[src/rtl/iob_uart_tx_arbiter.sv]
// Round-robin arbiter sharing one uart_core transmitter among N_REQ byte-stream requesters.
// A granted requester keeps the transmitter until a last-flagged byte or MAX_BURST bytes.
module iob_uart_tx_arbiter #(
    parameter int N_REQ     = 4,
    parameter int DATA_W    = 8,
    parameter int MAX_BURST = 16,
    parameter int HOLDOFF   = 2
) (
    input  logic                    clk_i,
    input  logic                    arst_n_i,
    input  logic                    cke_i,
    input  logic                    soft_rst_i,
    input  logic                    en_i,
    input  logic [N_REQ-1:0]        req_valid_i,
    input  logic [N_REQ*DATA_W-1:0] req_data_i,
    input  logic [N_REQ-1:0]        req_last_i,
    output logic [N_REQ-1:0]        req_ready_o,
    output logic [N_REQ-1:0]        grant_o,
    output logic                    busy_o,
    input  logic                    tx_ready_i,
    output logic [DATA_W-1:0]       tx_data_o,
    output logic                    tx_wen_o
);

    localparam int PTR_W = (N_REQ > 1) ? $clog2(N_REQ) : 1;
    localparam int CNT_W = $clog2(MAX_BURST + 2);
    localparam int HLD_W = $clog2(HOLDOFF + 1);

    typedef enum logic [1:0] {S_IDLE, S_LOCK, S_HOLD} state_t;

    state_t              r_state, w_state;
    logic [PTR_W-1:0]    r_ptr, w_ptr;
    logic [PTR_W-1:0]    r_owner, w_owner;
    logic [N_REQ-1:0]    r_grant, w_grant;
    logic [CNT_W-1:0]    r_cnt, w_cnt;
    logic                r_release, w_release;
    logic [HLD_W-1:0]    r_hold, w_hold;
    logic [DATA_W-1:0]   r_tx_data, w_tx_data;
    logic                r_tx_wen, w_tx_wen;

    logic                w_found;
    logic [PTR_W-1:0]    w_pick;
    logic                w_xfer;
    logic                w_burst_end;
    logic [DATA_W-1:0]   w_owner_data;

    // Scan ptr, ptr+1, ... wrapping, and take the first valid requester.
    always_comb begin
        w_found = 1'b0;
        w_pick  = '0;
        for (int i = 0; i < N_REQ; i++) begin
            if (!w_found && req_valid_i[(int'(r_ptr) + i) % N_REQ]) begin
                w_found = 1'b1;
                w_pick  = PTR_W'((int'(r_ptr) + i) % N_REQ);
            end
        end
    end

    assign w_owner_data = req_data_i[r_owner*DATA_W +: DATA_W];
    assign w_xfer       = (r_state == S_LOCK) && en_i && tx_ready_i && req_valid_i[r_owner];
    assign w_burst_end  = (MAX_BURST != 0) && (int'(r_cnt) + 1 == MAX_BURST);

    always_comb begin
        w_state   = r_state;
        w_ptr     = r_ptr;
        w_owner   = r_owner;
        w_grant   = r_grant;
        w_cnt     = r_cnt;
        w_release = r_release;
        w_hold    = r_hold;
        w_tx_data = r_tx_data;
        w_tx_wen  = 1'b0;
        case (r_state)
            S_IDLE: begin
                if (en_i && w_found) begin
                    w_state = S_LOCK;
                    w_owner = w_pick;
                    w_grant = {{(N_REQ-1){1'b0}}, 1'b1} << w_pick;
                    w_cnt   = '0;
                end
            end
            S_LOCK: begin
                if (w_xfer) begin
                    w_tx_data = w_owner_data;
                    w_tx_wen  = 1'b1;
                    w_cnt     = r_cnt + 1'b1;
                    w_release = req_last_i[r_owner] | w_burst_end;
                    w_hold    = HLD_W'(HOLDOFF);
                    w_state   = S_HOLD;
                end
            end
            S_HOLD: begin
                // Core ready is stale for HOLDOFF cycles after the write pulse.
                if (r_hold != '0) begin
                    w_hold = r_hold - 1'b1;
                end else if (tx_ready_i) begin
                    if (r_release) begin
                        w_state = S_IDLE;
                        w_grant = '0;
                        w_ptr   = (r_owner == PTR_W'(N_REQ-1)) ? '0 : r_owner + 1'b1;
                    end else begin
                        w_state = S_LOCK;
                    end
                end
            end
            default: w_state = S_IDLE;
        endcase
    end

    always_ff @(posedge clk_i or negedge arst_n_i) begin
        if (!arst_n_i) begin
            r_state   <= S_IDLE;
            r_ptr     <= '0;
            r_owner   <= '0;
            r_grant   <= '0;
            r_cnt     <= '0;
            r_release <= 1'b0;
            r_hold    <= '0;
            r_tx_data <= '0;
            r_tx_wen  <= 1'b0;
        end else if (cke_i) begin
            if (soft_rst_i) begin
                r_state   <= S_IDLE;
                r_ptr     <= '0;
                r_owner   <= '0;
                r_grant   <= '0;
                r_cnt     <= '0;
                r_release <= 1'b0;
                r_hold    <= '0;
                r_tx_data <= '0;
                r_tx_wen  <= 1'b0;
            end else begin
                r_state   <= w_state;
                r_ptr     <= w_ptr;
                r_owner   <= w_owner;
                r_grant   <= w_grant;
                r_cnt     <= w_cnt;
                r_release <= w_release;
                r_hold    <= w_hold;
                r_tx_data <= w_tx_data;
                r_tx_wen  <= w_tx_wen;
            end
        end
    end

    assign req_ready_o = (r_state == S_LOCK && en_i && tx_ready_i) ? r_grant : '0;
    assign grant_o     = r_grant;
    assign busy_o      = (r_state != S_IDLE);
    assign tx_data_o   = r_tx_data;
    assign tx_wen_o    = r_tx_wen;

endmodule
[config.mk]
export PLATFORM = ihp-sg13g2
export DESIGN_NAME = iob_uart_tx_arbiter
export DESIGN_NICKNAME = d
export VERILOG_FILES = /design/src/rtl/iob_uart_tx_arbiter.sv
export SDC_FILE = /design/constraint.sdc
export NUM_CORES = 1
export LEC_CHECK = 0
export BUFFER_PORTS_ARGS = -buffer_cell sg13g2_buf_4
export CORE_ASPECT_RATIO = 0.8
export CORE_MARGIN = 35
export CORE_UTILIZATION = 40
export CTS_CLUSTER_SIZE = 7
export DETAILED_ROUTE_END_ITERATION = 10
export GPL_ROUTABILITY_DRIVEN = 0
export PLACE_DENSITY_LB_ADDON = 0.15
export SYNTH_ARGS = -nofsm -noshare
export SYNTH_HDL_FRONTEND = slang
export SYNTH_SLANG_ARGS = --single-unit
export TNS_END_PERCENT = 50
[constraint.sdc]
create_clock -name clk_i -period 1.2 [get_ports clk_i]
set_input_delay 0 -clock clk_i [delete_from_list [all_inputs] [get_ports clk_i]]
set_output_delay 0 -clock clk_i [all_outputs]
set_load 0.01 [all_outputs]
==> key figures, run 1 <==
Power and ir drop
  • Max VDD drop: ~4.2 mV
  • Final Power: between 0.002 and 0.0025 W
  • Pleak: 228 nW
  • P per Cell Area: 550 nW/µm²

Clock network
  • Worst-path clk slew: 0.05 ns
  • Insertion delay to the later sink of the worst-skew pair: approximately 0.2 ns
  • Root Buffer: buf_4
  • H-tree depth: 2
  • Clk buf depth: 2
  • Clock Sinks: 27
  • TritonCTS clock tree: done
  • Num CTS Buffers: 5

STA
  • F_max: between 800 and 900 MHz
  • Least-Margin Pin Slew: 0.275 ns
  • TNS Setup: 0 ns
  • Final hold slack: 0.0153 ns
  • Final critical-path share of the clock period: 0.929
  • Minimum clock period: 1.11 ns
  • Final Hold Vio Count: 0
  • Max-slew violations: 0
  • Final setup fails: 0
  • Max-slew headroom: 0.890
  • Clk_skew: 0.00484 ns
  • Max-fanout violation count: 0

Worst hold path
  • Worst Hold Class: input port to asynchronous set/reset pin

Logic synthesis
  • Synth Net Count: 233
  • Prevailing post-synth register cell: dfrbpq_1
  • Synth warnings: 1
  • Post-synth top cells: o21ai_1 (28), dfrbpq_1 (27), nand2_1 (21)
  • Register area share after synthesis: 0.424
  • Mapped Area: 3120 µm²
  • Register bit total from synthesis: 27
  • Top cell type's share of synthesized area: 0.424
  • Synth area leader: dfrbpq_1
  • Syn_area_per_cell: ~17 µm²
  • Top post-synthesis cells by area: dfrbpq_1 (42%), mux4_1 (12%), o21ai_1 (8.1%)
  • Netlist cell types: 31
  • Most numerous cell in the Yosys netlist: o21ai_1
  • Cells after Synth: ~190

Detailed routing
  • Routed len/inst: approximately 29 µm
  • ANT nets after route: 0
  • Max Used Layer: Metal4
  • DRC errors left: 0
  • 1st-pass router iterations: 4
  • Metal4 wire len: ~40 µm
  • Metal3 wire length: roughly 4300 µm
  • Vias: 1631
  • Initial DRC count: between 60 and 70
  • Routed vias/inst: 5.85
  • Drt total wl: 8200 µm
  • Metal2 wire length: 3840 µm

Final layout
  • Final net count: 326
  • Finished Core Util: 0.572
  • Filler cells: 415
  • Syn-to-layout area delta: 36.4%
  • Number of diodes: 0
  • Share of layout cells above drive strength 1: 0.287

Worst setup path
  • CP Class: flop to flop
  • Critical Path RT: 1.28 ns
  • Worst Setup Start Kind: flop
  • Worst reg2reg setup slack: ~0.085 ns
  • Critical path fanouts, max: 6
  • Reg2reg start: r_state[0]
  • Crit path DAT: 1.20 ns
  • R2r endpoint: r_cnt[2]
  • R2R depth: 6
  • CP Capture Type: flop

Global routing
  • Grt ovf: 0
  • Vias in the first global route: 1764
  • GRT Total Usage: 0.0436
  • Initial antenna violation count: 0
  • First-pass GRT wire length: 12100 µm
  • Largest net degree at the start of global routing: 9

Job
  • Max-cap violations: 0

Floorplan
  • Core area: 7440 µm²
  • Die area: 25200 µm²
  • Die H: about 150 µm
  • # Taps: 0
  • Rows: 20
  • IO Pins: 64
  • Die width: roughly 170 µm
  • Initial core utilization: 0.420

Placement
  • DP HPWL: just under 7000 µm
  • Port buffer count: 63

Status
  • Outcome: completed
[through the flow]
step	cell area, µm²	cells	setup slack (ns)
CTS	4190	272	0.0351
global route	4260	279	-0.00247
global placement	4100	265	0.0620
finish	4260	279	0.0853
floorplan	3120	187	0.0706
detailed placement	4100	265	0.0344
[kinds of logic (layout without fill, tap and decap cells)]
group / after synthesis / after routing / share of synthesized area
buffers and inverters: 26 / 118 / 0.0709
AND/OR/NAND/NOR: 77 / 77 / 0.222
flip-flops: 27 / 27 / 0.424
multiplexers: 14 / 14 / 0.145
XOR/XNOR: 1 / 1 / 0.00465
AO/OA/AOI/OAI: 42 / 42 / 0.134
[area by class of cell]
class	count	area (µm²)	share of cell area
repair buffers	95	1180	0.277
flip-flops and latches	27	1320	0.311
clock buffers	5	72.6	0.0170
clock inverters	1	5.44	0.00128
multi-input cells	134	1580	0.372
inverters	17	92.5	0.0217
[how the worst max path moves through the flow]
stage          cells after the start      endpoint        from  slack [ns]
4_1_cts                            6  tx_data_o[7]  r_state[1]        0.04
5_1_grt                            6      r_cnt[1]  r_state[0]      -0.002
6_report                           6      r_cnt[2]  r_state[0]        0.09
3_3_place_gp                       6      r_cnt[4]  r_state[0]        0.06
2_1_floorplan                      6      r_cnt[1]  r_owner[0]        0.07
3_5_place_dp                       6  tx_data_o[7]  r_state[0]        0.03
[registers in the layout, summed over array words and instances, names as in the netlist]
register,flops
grant_o,4
r_cnt,5
r_owner,2
r_hold,2
tx_wen_o,1
r_release,1
tx_data_o,8
r_state,2
r_ptr,2
[layer usage]
metal   vias up  global-route usage
Metal5        -                   0
Metal2      740              0.0912
Metal4        0                   0
Metal3       18              0.0836
Metal1      873                   -
[what timing repair did]
| action | in CTS | in global routing |
|---|---|---|
| gates resized for setup | 0 | 7 |
| setup buffers | 0 | 7 |
| hold buffers | 1 | 0 |
| endpoints found under the setup margin | 0 | 17 |
| endpoints found under the hold margin | 1 | 0 |
[cells in the final DEF (no fill, tap or decap), drive strengths merged]
cell type / n
mux4: 10
a221oi: 5
nand3: 8
nand2b: 9
and3: 5
buf: 99
or3: 2
nor3: 2
or4: 1
inv: 18
a21oi: 5
a22oi: 3
dlygate4sd3: 1
o21ai: 28
xnor2: 1
and4: 1
mux2: 4
nor2: 9
a21o: 1
dfrbpq: 27
or2: 1
nor4: 2
nor2b: 5
nand2: 21
and2: 10
nand4: 1
[power breakdown]
group / internal, W / switching, W
logic: 0.000382 / 0.000267
clock network: 0.000157 / 0.000185
registers: 0.00131 / 0.0000392
[critical path, cell delays in order (launching register included)]
cell	delay, ns
dfrbpq_1	0.24
nand2b_1	0.12
nor2_1	0.06
a221oi_1	0.21
buf_2	0.17
and3_1	0.12
mux2_1	0.09
No activity file was read; power rests on OpenSTA's default activity.
==> run 2: changes to the inputs <==
Settings changed: ABC_AREA from default to 1.
==> key figures, run 2 <==
Worst hold path
  • Worst Hold Class: input port to flop
  • Hold Path Depth: 4

Global routing
  • Grt ovf: 0
  • Vias in the first global route: 2212
  • Largest net degree at the start of global routing: 9
  • GRT Total Usage: 0.0446
  • First-pass GRT wire length: 13700 µm
  • Initial antenna violation count: 0

Worst setup path
  • Worst path slowest cell: dfrbpq_2
  • Worst Setup Start Kind: flop
  • Worst path depth: 10
  • R2R depth: 10
  • Cell repeated most along the worst path: nor2_2
  • Buffer and inverter count on the worst path: 3
  • Crit path DAT: 1.26 ns
  • Critical path fanouts, max: 8
  • CP Class: flop to flop
  • CP max stage delay: 0.29 ns
  • Cell breakdown of the critical path: inv_8, nor2_2, nor2_2, nor2_2, buf_2, nand4_1, nand3_1, buf_1, nand2_1, nand2_1
  • CP Capture Type: flop
  • Critical Path RT: about 1.3 ns
  • Top delay family on crit path: simple AND/OR/NAND/NOR gates

Floorplan
  • Die area: 26900 µm²
  • Die width: 175 µm
  • # Taps: 0
  • Die H: 154 µm
  • Rows: 21
  • IO Pins: 64
  • Initial core utilization: 0.422
  • Core area: just over 8000 µm²

STA
  • Clk_skew: 0.00220 ns
  • Least-Margin Pin Slew: 0.223 ns
  • Max-fanout violation count: 0
  • Minimum clock period: between 1 and 1.5 ns
  • F_max: 850 MHz
  • Setup WS post-layout: 0.0230 ns
  • Max-slew violations: 0
  • Final setup fails: 0
  • TNS Setup: 0 ns
  • Final critical-path share of the clock period: 0.981
  • RSZ-0062 raised after global routing: true
  • Final Hold Vio Count: 0
  • Max-slew headroom: 0.911

Logic synthesis
  • Most numerous cell in the Yosys netlist: nand2_1
  • Top post-synthesis cells by area: dfrbpq_1 (38%), nand2_1 (19%), a21oi_1 (7.0%)
  • Synth area leader: dfrbpq_1
  • Synth warnings: 1
  • Cells after Synth: 288
  • Synth Net Count: ~330
  • Syn_area_per_cell: between 10 and 15 µm²
  • Register bit total from synthesis: 27
  • Post-synth top cells: nand2_1 (93), inv_1 (29), a21oi_1 (27), dfrbpq_1 (27), nor2_1 (25)
  • Top cell type's share of synthesized area: 0.377
  • Prevailing post-synth register cell: dfrbpq_1
  • Mapped Area: 3510 µm²
  • Register area share after synthesis: 0.377
  • Netlist cell types: 27

Clock network
  • TritonCTS clock tree: done
  • Clk buf depth: 2
  • Num CTS Buffers: 5
  • Clock Sinks: 27
  • Worst-path clk slew: 0.05 ns
  • H-tree depth: 2
  • Root Buffer: buf_4
  • Insertion delay to the later sink of the worst-skew pair: 0.19 ns

Placement
  • Placement Setup Slack: -0.0581 ns
  • DP HPWL: 7780 µm
  • Port buffer count: 63
  • Placed cell count: 377
  • Post-DP Area: 4580 µm²

Detailed routing
  • Initial DRC count: 86
  • ANT nets after route: 0
  • Drt total wl: 9260 µm
  • Vias: around 2100
  • DRC errors left: 0
  • Routed vias/inst: 5.33
  • 1st-pass router iterations: 4
  • Routed len/inst: around 23 µm

Status
  • Outcome: completed

Job
  • Max-cap violations: 0

Final layout
  • Commonest non-fill, non-tap cell in the layout: nand2_1
  • Number of diodes: 0
  • Post-Layout Cell Count: 396
  • Post-route cell area: 4870 µm²
  • Most frequent cells in the layout: nand2_1 (85), buf_4 (71), buf_1 (36), inv_1 (30), a21oi_1 (26)
  • Finished Core Util: 0.586
  • Max reg flops: 8
  • Share of layout cells above drive strength 1: 0.275
  • Filler cells: 486
  • Syn-to-layout area delta: 38.8%
  • Final net count: 443

Power and ir drop
  • Max VDD drop: 5.24 mV
  • Pleak: 242 nW
  • P per Cell Area: between 600 and 700 nW/µm²
[run 2: cell count changes in the layout (fill, tap and decap cells not counted), moves of 6 or more]
cell	change
inv_1	+12
a22oi_1	+7
and2_1	-10
a21oi_1	+21
nand3_1	+6
nand2_1	+65
o21ai_1	-11
nor2_1	+9
nand2_2	+11
nor2_2	+8
mux4_1	-10
buf_1	+13
nand2b_1	-7
[run 2: what timing repair did]
item | in CTS | in global routing
endpoints found under the hold margin | 0 | 2
hold buffers | 0 | 1
setup endpoints to repair | 8 | 19
resized for setup | 2 | 24
setup buffers | 0 | 12
pin swaps | 1 | 12
[run 2: final timing paths]
| kind | start | endpoint | slack [ns] |
|---|---|---|---|
| min in group asynchronous | arst_n_i | r_state[1] | 0.38 |
| max in group asynchronous | arst_n_i | grant_o[2] | 0.54 |
| setup reg to reg | r_ptr[0] | r_owner[1] | 0.02 |
| hold / removal | soft_rst_i | r_hold[1] | 0.04 |
| setup / recovery | r_ptr[0] | r_owner[1] | 0.02 |
| hold reg to reg | r_cnt[3] | r_cnt[3] | 0.31 |
[run 2: kinds of logic (layout without fill, tap and decap cells)]
family	count (synthesis)	after routing	synth area share
XOR/XNOR	4	4	0.0165
buffers and inverters	39	147	0.0833
AO/OA/AOI/OAI	58	58	0.160
flip-flops	27	27	0.377
multiplexers	1	1	0.00517
AND/OR/NAND/NOR	159	159	0.358
[run 2: layout make-up]
type | instances | area [µm²] | area share
multi-input cells | 222 | 1960 | 0.403
flip-flops and latches | 27 | 1330 | 0.273
repair buffers | 109 | 1300 | 0.268
inverters | 32 | 198 | 0.0406
clock buffers | 5 | 72.6 | 0.0149
clock inverters | 1 | 5.44 | 0.00112
[run 2: worst min-delay path, stage by stage]
cell and delay, ns:
buf_4 0.09, a21oi_1 0.04, nand3_1 0.04, nand2_1 0.04
[run 2: through the flow]
stage                     hold WS (ns)  total power [W]
after floorplan                 0.0970          0.00223
after global placement           0.213          0.00265
after detailed placement         0.211          0.00266
after CTS                      0.00658          0.00301
after global routing            0.0494          0.00329
final                           0.0428          0.00310
[run 2: power breakdown]
part	internal, W	switching, W
clock	0.000157	0.000190
combinational	0.000558	0.000619
sequential	0.00146	0.000119
total	0.00217	0.000927
[run 2: layer usage]
layer	track usage	part of all wire	vias to the layer above	routed length, µm
Metal5	0	0	-	0
Metal2	0.0886	0.45	917	4140
Metal1	-	-	1170	-
Metal4	0	0.0089	0	82
Metal3	0.0892	0.54	23	5030
==> run 3: changes to the inputs <==
Settings changed: CORE_ASPECT_RATIO 0.8 to 0.9, MAX_ROUTING_LAYER from default to Metal4.
==> key figures, run 3 (synthesized netlist as in run 2, its figures left out) <==
Global routing
  • Grt ovf: 0
  • First-pass GRT wire length: about 14000 µm
  • Vias in the first global route: 2109
  • Initial antenna violation count: 0
  • Largest net degree at the start of global routing: 9
  • GRT Total Usage: 0.0622

STA
  • Least-Margin Pin Slew: ~0.22 ns
  • Max-slew violations: 0
  • Max-fanout violation count: 0
  • Final critical-path share of the clock period: 0.988
  • Minimum clock period: between 1 and 1.5 ns
  • F_max: around 840 MHz
  • Final hold slack: roughly 0.022 ns
  • TNS Setup: 0 ns
  • Final Hold Vio Count: 0
  • Final setup fails: 0
  • Max-slew headroom: 0.911
  • Setup WS post-layout: 0.0138 ns
  • Clk_skew: 0.00420 ns
  • RSZ-0062 raised after global routing: true

Final layout
  • Share of layout cells above drive strength 1: 0.275
  • Syn-to-layout area delta: 35.0%
  • Commonest non-fill, non-tap cell in the layout: nand2_1
  • Register area: 1330 µm²
  • Most frequent cells in the layout: nand2_1 (87), buf_4 (68), inv_1 (30), a21oi_1 (26), dfrbpq_1 (25)
  • Number of diodes: 0
  • Max reg flops: 8
  • Final net count: 429
  • Area occupied by multi-input gates: slightly below 2000 µm²
  • Filler cells: a little under 500
  • Finished Core Util: 0.579
  • Post-Layout Cell Count: 382

Clock network
  • Insertion delay to the later sink of the worst-skew pair: roughly 0.20 ns
  • Root Buffer: buf_4
  • Clk buf depth: 2
  • H-tree depth: 2
  • Worst-path clk slew: 0.05 ns
  • Clock Sinks: 27
  • Num CTS Buffers: 5
  • TritonCTS clock tree: done

Worst setup path
  • Critical path fanouts, max: 8
  • Cell repeated most along the worst path: nand2_1
  • Cell breakdown of the critical path: inv_8, nor2_2, nor2_1, nor2_2, buf_1, nand4_1, nand2_1, nor2b_1, nor2_1, nand2_1, nand2_1
  • CP Capture Type: flop
  • Worst path slowest cell: dfrbpq_2
  • CP max stage delay: 0.28 ns
  • Crit path DAT: 1.27 ns
  • Worst Setup Start Kind: flop
  • Top delay family on crit path: simple AND/OR/NAND/NOR gates
  • CP Class: flop to flop
  • Buffer and inverter count on the worst path: 2
  • Critical Path RT: about 1.3 ns

Power and ir drop
  • Max VDD drop: between 9 and 10 mV
  • Pleak: approximately 240 nW
  • P per Cell Area: 648 nW/µm²

Placement
  • Placed cell count: 373
  • Port buffer count: between 60 and 70
  • DP HPWL: 7880 µm
  • Placement Setup Slack: -0.0490 ns

Detailed routing
  • Routed vias/inst: approximately 5.4
  • DRC errors left: 0
  • Vias: 2062
  • Drt total wl: 9310 µm
  • Metal2 wire length: a little over 5000 µm
  • ANT nets after route: 0
  • Metal4 wire len: about 120 µm
  • Routed len/inst: 24.4 µm
  • 1st-pass router iterations: 4
  • Metal3 wire length: about 4000 µm
  • Initial DRC count: slightly below 90

Floorplan
  • IO Pins: 64
  • Die H: 159 µm
  • Initial core utilization: 0.429
  • Core area: approximately 8000 µm²
  • Die width: 169 µm
  • Rows: 22
  • Die area: roughly 27000 µm²
  • # Taps: 0

Job
  • Max-cap violations: 0

Worst hold path
  • Worst Hold Class: input port to asynchronous set/reset pin

Status
  • Outcome: completed
[run 3: cell types whose count changed in the layout (fill, tap and decap cells not counted), moves of 2 or more]
| cell | change |
|---|---|
| nand2_2 | -2 |
| nand2_1 | +2 |
| buf_2 | +2 |
| buf_1 | -12 |
| buf_4 | -3 |
[run 3: path summary, 6_finish.rpt]
| path | startpoint | endpoint | slack [ns] | depth (start not counted) |
|---|---|---|---|---|
| setup / recovery | r_ptr[0] | grant_o[3] | 0.01 | 11 |
| max in group asynchronous | arst_n_i | tx_wen_o | 0.89 | 2 |
| hold / removal | arst_n_i | tx_data_o[2] | 0.02 | 1 |
| min in group clk_i | soft_rst_i | r_hold[1] | 0.04 | 4 |
| hold reg to reg | tx_data_o[0] | tx_data_o[0] | 0.31 | 2 |
| setup reg to reg | r_ptr[0] | grant_o[3] | 0.01 | 11 |
[run 3: metrics by stage]
| stage | instance area (µm²) | power (W) |
|---|---|---|
| final | 4740 | 0.00307 |
| after floorplan | 3510 | 0.00223 |
| after global routing | 4740 | 0.00325 |
| after CTS | 4620 | 0.00301 |
| after global placement | 4540 | 0.00264 |
| after detailed placement | 4540 | 0.00266 |
[run 3: where the power goes]
group	internal, W	total [W]	switching [W]
registers	0.00146	0.00158	0.000118
logic	0.000528	0.00115	0.000617
clock network	0.000157	0.000348	0.000191
[run 3: timing repair]
action | in CTS | in global routing
setup buffers | 0 | 3
setup endpoints to repair | 10 | 19
gates resized for setup | 1 | 23
pin swaps | 0 | 10
hold buffers | 0 | 0
[run 3: area by class of cell]
type                       count  share of cell area
sequential                    27               0.280
clock buffer                   5              0.0153
multi-input combinational    222               0.413
clock inverter                 1             0.00115
timing repair buffer          95               0.248
inverter                      32              0.0418
[run 3: per-layer routing]
layer,global-route usage,vias up,share of wire
Metal1,-,1141,-
Metal4,0.000320,0,0.013
Metal5,-,-,0
Metal3,0.0728,22,0.43
Metal2,0.111,899,0.55
